File: config.mk
export PLATFORM = ihp-sg13g2
export DESIGN_NAME = hazard_scoreboard
export DESIGN_NICKNAME = d
export VERILOG_FILES = /design/src/rtl/hazard_scoreboard_pkg.sv /design/src/rtl/hazard_scoreboard_stall_counter.sv /design/src/rtl/hazard_scoreboard.sv
export SDC_FILE = /design/constraint.sdc
export NUM_CORES = 1
export LEC_CHECK = 0
export ABC_CLOCK_PERIOD_IN_PS = 2400
export BUFFER_PORTS_ARGS = -buffer_cell sg13g2_buf_4
export CAP_MARGIN = 20
export CORE_MARGIN = 20
export CORE_UTILIZATION = 45
export CTS_CLUSTER_DIAMETER = 100
export DETAILED_ROUTE_END_ITERATION = 12
export MAX_ROUTING_LAYER = Metal4
export PLACE_DENSITY_LB_ADDON = 0.3
export SYNTH_ARGS = -nofsm -noshare
export SYNTH_HDL_FRONTEND = slang
export SYNTH_SLANG_ARGS = --single-unit
File: constraint.sdc
create_clock -name clk -period 2.4 [get_ports clk]
set_input_delay 0.48 -clock clk [delete_from_list [all_inputs] [get_ports clk]]
set_output_delay 0.48 -clock clk [all_outputs]
set_load 0.1 [all_outputs]
File: src/rtl/hazard_scoreboard_pkg.sv
// Shared definitions for the ID-stage hazard scoreboard: latency-class codes
// that the decoder also produces, and a small classification helper.
package hazard_scoreboard_pkg;

  typedef enum logic [1:0] {
    LAT_ALU  = 2'd0,
    LAT_LOAD = 2'd1,
    LAT_MUL  = 2'd2,
    LAT_DIV  = 2'd3
  } lat_class_e;

  localparam int NUM_REGS = 32;

  // MUL and DIV share the iterative unit, so both must wait for it.
  function automatic logic uses_divider(input lat_class_e c);
    return (c == LAT_MUL) || (c == LAT_DIV);
  endfunction

endpackage

File: src/rtl/hazard_scoreboard_stall_counter.sv
// Loadable down-counter with hold. A load wins over the same-cycle decrement;
// the counter parks at zero and flags when it is nonzero.
module stall_counter #(
  parameter int CNT_W = 6
) (
  input  logic             clk,
  input  logic             rst,
  input  logic             hold_i,
  input  logic             load_i,
  input  logic [CNT_W-1:0] load_val_i,
  output logic [CNT_W-1:0] cnt_o,
  output logic             nz_o
);

  logic [CNT_W-1:0] cnt_q, cnt_d;

  always_comb begin
    cnt_d = cnt_q;
    if (!hold_i) begin
      if (load_i) begin
        cnt_d = load_val_i;
      end else if (cnt_q != '0) begin
        cnt_d = cnt_q - CNT_W'(1);
      end
    end
  end

  always_ff @(posedge clk) begin
    if (rst) begin
      cnt_q <= '0;
    end else begin
      cnt_q <= cnt_d;
    end
  end

  assign cnt_o = cnt_q;
  assign nz_o  = (cnt_q != '0);

endmodule

File: src/rtl/hazard_scoreboard.sv
// ID-stage producer tracker: one countdown per architectural register plus the
// divider occupancy, compared against the instruction in ID to request stalls.
module hazard_scoreboard
  import hazard_scoreboard_pkg::*;
#(
  parameter int LOAD_STALL = 1,
  parameter int MUL_STALL  = 2,
  parameter int DIV_STALL  = 33,
  parameter int CNT_W      = 6
) (
  input  logic       clk,
  input  logic       rst,
  input  logic       id_valid,
  input  logic [4:0] id_rs1_addr,
  input  logic [4:0] id_rs2_addr,
  input  logic       id_uses_rs1,
  input  logic       id_uses_rs2,
  input  logic [4:0] id_rd_addr,
  input  logic       id_reg_write,
  input  logic [1:0] id_lat_class,
  input  logic       pipe_hold,
  input  logic       id_flush,
  output logic       stall,
  output logic       issue,
  output logic       div_busy
);

  localparam int CNT_MAX = (2 ** CNT_W) - 1;

  if (LOAD_STALL > CNT_MAX || MUL_STALL > CNT_MAX || DIV_STALL > CNT_MAX) begin : g_bad_cnt_w
    $error("hazard_scoreboard: CNT_W too narrow for configured stall latencies");
  end

  localparam logic [CNT_W-1:0] L_LOAD = CNT_W'(LOAD_STALL);
  localparam logic [CNT_W-1:0] L_MUL  = CNT_W'(MUL_STALL);
  localparam logic [CNT_W-1:0] L_DIV  = CNT_W'(DIV_STALL);

  lat_class_e       cls;
  logic [CNT_W-1:0] lat;
  logic [CNT_W-1:0] cnt [NUM_REGS];
  logic [NUM_REGS-1:0] cnt_nz;
  logic [CNT_W-1:0] div_cnt;
  logic             div_nz;
  logic             raw, waw, struc;
  logic             wr_track;

  assign cls = lat_class_e'(id_lat_class);

  always_comb begin
    lat = '0;
    case (cls)
      LAT_LOAD: lat = L_LOAD;
      LAT_MUL:  lat = L_MUL;
      LAT_DIV:  lat = L_DIV;
      default:  lat = '0;
    endcase
  end

  assign wr_track = id_reg_write && (id_rd_addr != 5'd0);

  assign raw   = (id_uses_rs1 && cnt_nz[id_rs1_addr]) ||
                 (id_uses_rs2 && cnt_nz[id_rs2_addr]);
  // A younger write must not land in the register file before an older one.
  assign waw   = wr_track && (cnt[id_rd_addr] > lat);
  assign struc = uses_divider(cls) && (div_cnt != '0);

  assign stall    = id_valid && (raw || waw || struc);
  assign issue    = id_valid && !stall && !pipe_hold && !id_flush;
  assign div_busy = div_nz;

  // x0 is hardwired: never tracked, always reads as ready.
  for (genvar r = 0; r < NUM_REGS; r++) begin : g_reg
    if (r == 0) begin : g_zero
      assign cnt[r]    = '0;
      assign cnt_nz[r] = 1'b0;
    end else begin : g_cnt
      stall_counter #(.CNT_W(CNT_W)) u_cnt (
        .clk        (clk),
        .rst        (rst),
        .hold_i     (pipe_hold),
        .load_i     (issue && wr_track && (id_rd_addr == 5'(r))),
        .load_val_i (lat),
        .cnt_o      (cnt[r]),
        .nz_o       (cnt_nz[r])
      );
    end
  end

  stall_counter #(.CNT_W(CNT_W)) u_div_cnt (
    .clk        (clk),
    .rst        (rst),
    .hold_i     (pipe_hold),
    .load_i     (issue && (cls == LAT_DIV)),
    .load_val_i (L_DIV),
    .cnt_o      (div_cnt),
    .nz_o       (div_nz)
  );

endmodule
==> results by group, run 1 <==
GRT
  – Grt peak-use layer: Metal2
  – First-pass GRT wire length: 97,900 µm
  – GRT Metal2 Usage: 25.1%
  – Antenna violations before repair: 0
  – Metal3 usage: 16.9%
  – Largest net degree at the start of global routing: 17
  – GRT Util Overall: 14.4%
  – Metal4 usage: 0.378%
  – Gr ovfl total: 0
  – Vias in the first global route: 13,917

Run
  – Max-Cap Viols: 0

CTS
  – Reg clk slew, reported paths: 0.03 ns
  – Cts hold-fix bufs: 0
  – H-tree depth: 5
  – CTS max path bufs: 3
  – Root Driver: buf_8
  – Worst skew pair latency: 0.39 ns
  – Clock sink count: 192
  – TritonCTS clock tree: built
  – Num CTS Buffers: 49

Setup path
  – CP Max Fanout: 7
  – Crit Path Class: input port to primary output
  – Crit path capture type: primary output
  – Critical path's slowest cell: a21o_2
  – Slowest stage delay, CP: 0.18 ns
  – CP Launch Type: input port
  – Setup slack, reg-to-reg: -0.06 ns
  – Critical Path RT: 1.92 ns
  – Crit-path cells: buf_16, buf_16, buf_16, buf_8, mux2_1, a21o_1, a221oi_1, a221oi_1, and2_1, a221oi_1, a21o_2, nand2_2, nor2_2, buf_8
  – Critical path arrival: 2.07 ns

Placed design
  – Gpl congestion: 0.676
  – PortBufs: 27
  – Place WS: -0.287 ns
  – Post-DP HPWL: 50,600 µm

Detailed routing
  – Post-route ant nets: 0
  – Routed vias/inst: 6.49
  – DRC: 0
  – Detailed-route via count: 14,366
  – Avg WL per Cell: 29.3 µm
  – Detailed router's first-iteration violation count: 986
  – Initial DRT Pass Iterations: 5
  – Final WL: 64,900 µm

STA
  – F_max: 0.392 GHz
  – Slew headroom: 80.1%
  – Final worst setup slack: -0.154 ns
  – Worst Max-Slew Pin Slew: 0.499 ns
  – # setup viols final: 5
  – Max-fanout violation count: 1
  – Clock skew: 0.0119 ns
  – Hold WS: 0.310 ns
  – Fin. max-slew vios: 0
  – Minimum clock period: 2.55 ns
  – RSZ-0062 raised after global routing: true
  – Share of the clock period used by the worst path: 106%
  – Hold Violations, Final: 0
  – Setup TNS: -0.392 ns

Power and ir drop
  – LEAKAGE: 1860 nW
  – Pwr Density: 473 mW/mm²
  – Worst VDD drop: 7.89 mV

Floorplanning
  – Initial core utilization: 46.3%
  – Die width: 284 µm
  – Tap Cells: 0
  – Row cnt: 63
  – Die area: 0.0808 mm²
  – I/O pins: 28
  – Core Area: 0.0581 mm²
  – Die Y: 284 µm

Status
  – Failing checks: max-fanout violations, negative setup slack
  – Status: complete, but fails checks

Logic synthesis
  – Cell Area, Synth: 0.0269 mm²
  – Yosys cell types: 36
  – Synthesis-stage register bit count: 192
  – Most frequent cells after synthesis: buf_1, dfrbpq_1, nand2_1
  – Main flop type after synthesis: dfrbpq_1
  – Yosys top cell area share: 35.0%
  – Avg Cell Area, Syn: 14.1 µm²
  – Ys Warns: 1
  – Syn Inst Count: 1,905
  – Area contributors post-synth: dfrbpq_1, mux2_1, buf_1
  – Seq/Total Area, Yosys: 35.0%
  – Leading area contributor after synthesis: dfrbpq_1
  – Most instantiated library cell after synthesis: buf_1

Layout
  – Layout cell share with drive strength beyond 1: 10.9%
  – Fill cells: 3,310
  – Antenna diodes: 0
  – Final core utilization: 53.3%
  – Syn-to-layout area delta: 15.3%
  – Final #Nets: 2,241

Hold path
  – Min-Delay Path Class: input port to register
==> layer usage <==
layer,wire length (µm),vias to the layer above
Metal4,3860,0
Metal1,-,7120
Metal2,31800,6643
Metal3,29200,603
Metal5,0,-
==> final cells by class <==
cell class                      count  area [µm²]  area share, %
Tie cell                          192        1390           4.50
Timing Repair Buffer              395        3930           12.7
Clock buffer                       49        1500           4.86
Inverter                           51         287          0.926
Sequential cell                   192        9430           30.4
Multi-Input combinational cell   1335       14400           46.6
==> cells by family after synthesis <==
kind of cell    share of synthesized area [%]
flops                                    35.0
compound gates                           12.8
other cells                            0.0270
mux                                      10.0
simple gates                             28.7
xor+xnor                                 1.13
buf+inv                                  12.3
==> placed cells by master, fill, tap and decap left out, types with 3 or more instances in the layout <==
cell type | netlist | routed
nand3b_1 | 8 | 8
nor2_1 | 85 | 80
xor2_1 | 7 | 7
and3_1 | 17 | 17
nand2_2 | 0 | 3
a22oi_1 | 28 | 28
buf_1 | 220 | 277
nand3_1 | 67 | 67
dfrbpq_2 | 0 | 12
tiehi | 1 | 192
nand2b_1 | 45 | 43
buf_8 | 21 | 55
nor3_1 | 127 | 111
or4_1 | 19 | 19
buf_4 | 28 | 57
dfrbpq_1 | 192 | 180
buf_2 | 57 | 33
a21oi_1 | 155 | 154
xnor2_1 | 14 | 14
mux2_1 | 102 | 102
inv_1 | 49 | 48
o21ai_1 | 148 | 148
mux4_1 | 22 | 22
nor2_2 | 0 | 5
a21o_1 | 9 | 8
nor4_1 | 51 | 43
nor3_2 | 8 | 24
nor2b_1 | 51 | 48
and4_1 | 8 | 7
nor2b_2 | 0 | 3
nand4_1 | 32 | 32
a221oi_1 | 17 | 17
buf_16 | 0 | 22
and2_1 | 60 | 58
or2_1 | 48 | 47
nor4_2 | 7 | 15
nand2_1 | 169 | 166
or3_1 | 29 | 29
==> metrics by stage <==
stage / std cells / instance area [µm²] / total power, W
after CTS: 2183 / 30600 / 0.0143
after global placement: 2120 / 28600 / 0.0109
final: 2214 / 31000 / 0.0147
after global routing: 2214 / 31000 / 0.0154
after detailed placement: 2120 / 28600 / 0.0110
after floorplan: 2096 / 28400 / 0.0100
==> repair_timing <==
action	4_1_cts	5_1_grt
setup buffers	15	31
hold endpoints to repair	0	0
pin swaps	31	29
resized for setup	53	32
endpoints found under the setup margin	2	27
==> sequential cells by signal (all words and copies together), names as in the netlist <==
name                 flops
g.g_cnt.u_cnt.cnt_o    186
u_div_cnt.cnt_o          6
==> worst paths after layout <==
check                                                                 start                                     endpoint  cells after the start
worst min-delay path                                              pipe_hold  g_reg[14].g_cnt.u_cnt.cnt_o[1]$_SDFFE_PP0P_                      3
worst min register to register  g_reg[12].g_cnt.u_cnt.cnt_o[5]$_SDFFE_PP0P_  g_reg[12].g_cnt.u_cnt.cnt_o[5]$_SDFFE_PP0P_                      2
worst max register to register  g_reg[29].g_cnt.u_cnt.cnt_o[2]$_SDFFE_PP0P_  g_reg[29].g_cnt.u_cnt.cnt_o[1]$_SDFFE_PP0P_                     28
worst max-delay path                                          id_rd_addr[0]                                        issue                     14
==> report_power, final <==
| group | switching (W) | internal, W |
|---|---|---|
| Sequential | 0.000559 | 0.00541 |
| Combinational | 0.00304 | 0.00263 |
| Clock | 0.00103 | 0.00198 |
==> worst max-delay path: cells and delay by family <==
kind	cells	cell delay, ns
AO/OA/AOI/OAI	5	0.67
buffers and inverters	5	0.42
multiplexers	1	0.16
AND/OR/NAND/NOR	3	0.31
(Power assumes the default switching activity.)
==> run 2, diff against run 1 <==
Settings changed: PLACE_DENSITY set to 0.72, PLACE_DENSITY_LB_ADDON 0.3 to not set, SETUP_SLACK_MARGIN set to 0.02.
==> run 2 against run 1 <==
- the run still ends with max-fanout violations, negative setup slack unresolved
- register-to-register slack better by 0.13 ns
- core utilization down 0.14 points
- largest cell class unchanged
- sequential cell count unchanged
- sequential power about the same
- critical path depth unchanged
- critical path type unchanged
- clock power about the same
- fmax about the same
==> results by group, run 2 (synthesis results as in run 1) <==
Floorplanning
  – Die area: 0.0808 mm²
  – Die width: 284 µm
  – I/O pins: 28
  – Core Area: 0.0581 mm²
  – Die Y: 284 µm
  – Initial core utilization: 46.3%
  – Tap Cells: 0
  – Row cnt: 63

Placed design
  – Gpl congestion: 0.716
  – Place WS: -0.309 ns
  – Post-DP HPWL: 51,000 µm
  – PortBufs: 27
  – Placed inst area: 0.0285 mm²

STA
  – # setup viols final: 2
  – Minimum clock period: 2.55 ns
  – Slew headroom: 79.9%
  – Fin. max-slew vios: 0
  – Worst Max-Slew Pin Slew: 0.503 ns
  – Final worst setup slack: -0.153 ns
  – RSZ-0062 raised after global routing: true
  – Hold WS: 0.313 ns
  – Hold Violations, Final: 0
  – Max-fanout violation count: 1
  – F_max: 0.392 GHz
  – Share of the clock period used by the worst path: 106%
  – Clock skew: 0.00716 ns

Detailed routing
  – Final WL: 66,000 µm
  – Metal2 wire length: 31,400 µm
  – Metal3 WL: 29,200 µm
  – WL Metal4: 5450 µm
  – Routed vias/inst: 6.67
  – Initial DRT Pass Iterations: 5
  – Detailed router's first-iteration violation count: 1,381
  – Top layer in use: Metal4
  – Detailed-route via count: 14,844
  – Avg WL per Cell: 29.7 µm
  – DRC: 0
  – Post-route ant nets: 0

Setup path
  – Delay-heaviest family, CP: compound AO/OA/AOI/OAI gates
  – Critical path arrival: 2.07 ns
  – CP Launch Type: input port
  – Buffers and inverters on the worst path: 5
  – Critical Path RT: 1.92 ns
  – Slowest stage delay, CP: 0.23 ns
  – Critical path's slowest cell: a221oi_1
  – Crit path capture type: primary output
  – Crit Path Class: input port to primary output
  – CP Max Fanout: 8
  – Crit-path cells: buf_16, buf_16, mux2_1, a221oi_1, buf_1, buf_1, o21ai_1, nand2b_1, a221oi_1, o21ai_1, a21o_1, nand2_2, nor2_2, buf_8

GRT
  – Gr ovfl total: 0
  – GRT Util Overall: 14.7%
  – First-pass GRT wire length: 100,000 µm
  – Antenna violations before repair: 0
  – Largest net degree at the start of global routing: 17
  – Vias in the first global route: 14,315

Layout
  – Most frequent cells in the layout: buf_1, tiehi, dfrbpq_1
  – Final instance area: 0.0309 mm²
  – Multi-input gate area: 0.0143 mm²
  – Layout cell share with drive strength beyond 1: 11.0%
  – Antenna diodes: 0
  – Final #Nets: 2,253
  – Commonest non-fill, non-tap cell in the layout: buf_1
  – Fill cells: 3,262
  – Max reg flops: 186
  – Reg area: 0.00943 mm²
  – Syn-to-layout area delta: 15.0%

Hold path
  – Min-Delay Path Class: register to register

Power and ir drop
  – Worst VDD drop: 13.0 mV
  – Pwr Density: 477 mW/mm²
  – Design Power: 0.0147 W
  – LEAKAGE: 1870 nW

CTS
  – Reg clk slew, reported paths: 0.03 ns
  – Clock sink count: 192
  – Num CTS Buffers: 49
  – Cts hold-fix bufs: 0
  – CTS max path bufs: 3
  – Worst skew pair latency: 0.39 ns
  – TritonCTS clock tree: built
  – Root Driver: buf_8
  – H-tree depth: 5

Status
  – Status: complete, but fails checks
  – Failing checks: max-fanout violations, negative setup slack

Run
  – Max-Cap Viols: 0
[run 2: changes by cell type in the layout (fill, tap and decap cells not counted), sizes merged]
cell	before	now
buf	444	456
[run 2: final cells by class]
class	instances	share of cell area, %
Multi-Input combinational cell	1335	46.4
Sequential cell	192	30.5
Inverter	51	0.952
Timing Repair Buffer	407	12.7
Tie cell	192	4.51
Clock buffer	49	4.87
[run 2: worst reg2reg max path, stage by stage, from the launching register on]
cell and delay (ns):
dfrbpq_1 0.21, or4_1 0.23, or3_1 0.19, buf_2 0.11, mux2_1 0.12, nand2_1 0.05, nand4_1 0.13, nand4_1 0.10
buf_1 0.08, buf_1 0.07, and4_2 0.30, buf_8 0.12, nand3_1 0.12, buf_4 0.14, buf_4 0.08, o21ai_1 0.05
a21oi_1 0.10
[run 2: layer usage]
metal   vias up  global-route usage [%]
Metal1     7128                       -
Metal2     6948                    25.9
Metal3      768                    16.8
Metal4        0                   0.762
Metal5        -                       -
[run 2: path summary, 6_finish.rpt]
check	cells after the start	slack, ns	from	to
setup reg to reg	16	0.07	g_reg[13].g_cnt.u_cnt.cnt_o[1]$_SDFFE_PP0P_	g_reg[11].g_cnt.u_cnt.cnt_o[4]$_SDFFE_PP0P_
setup / recovery	14	-0.15	id_rd_addr[0]	issue
hold / removal	2	0.31	g_reg[23].g_cnt.u_cnt.cnt_o[2]$_SDFFE_PP0P_	g_reg[23].g_cnt.u_cnt.cnt_o[2]$_SDFFE_PP0P_
hold reg to reg	2	0.31	g_reg[23].g_cnt.u_cnt.cnt_o[2]$_SDFFE_PP0P_	g_reg[23].g_cnt.u_cnt.cnt_o[2]$_SDFFE_PP0P_
[run 2: repair_timing]
action | 4_1_cts | 5_1_grt
setup buffers | 33 | 16
resized for setup | 35 | 47
pin swaps | 30 | 27
setup endpoints to repair | 36 | 59
[run 2: power breakdown]
group / total (W) / switching [W] / internal (W)
Combinational: 0.00575 / 0.00314 / 0.00261
Clock: 0.00302 / 0.00104 / 0.00198
Sequential: 0.00596 / 0.000542 / 0.00541
[run 2: metrics by stage]
step	cells	utilization, %	setup TNS, ns
after floorplan	2096	-	-0.315
after global placement	2132	49.2	-28.48
after detailed placement	2132	49.2	-35.07
after CTS	2214	52.5	-0.228
after global routing	2226	53.2	-1.11
final	2226	53.2	-0.278
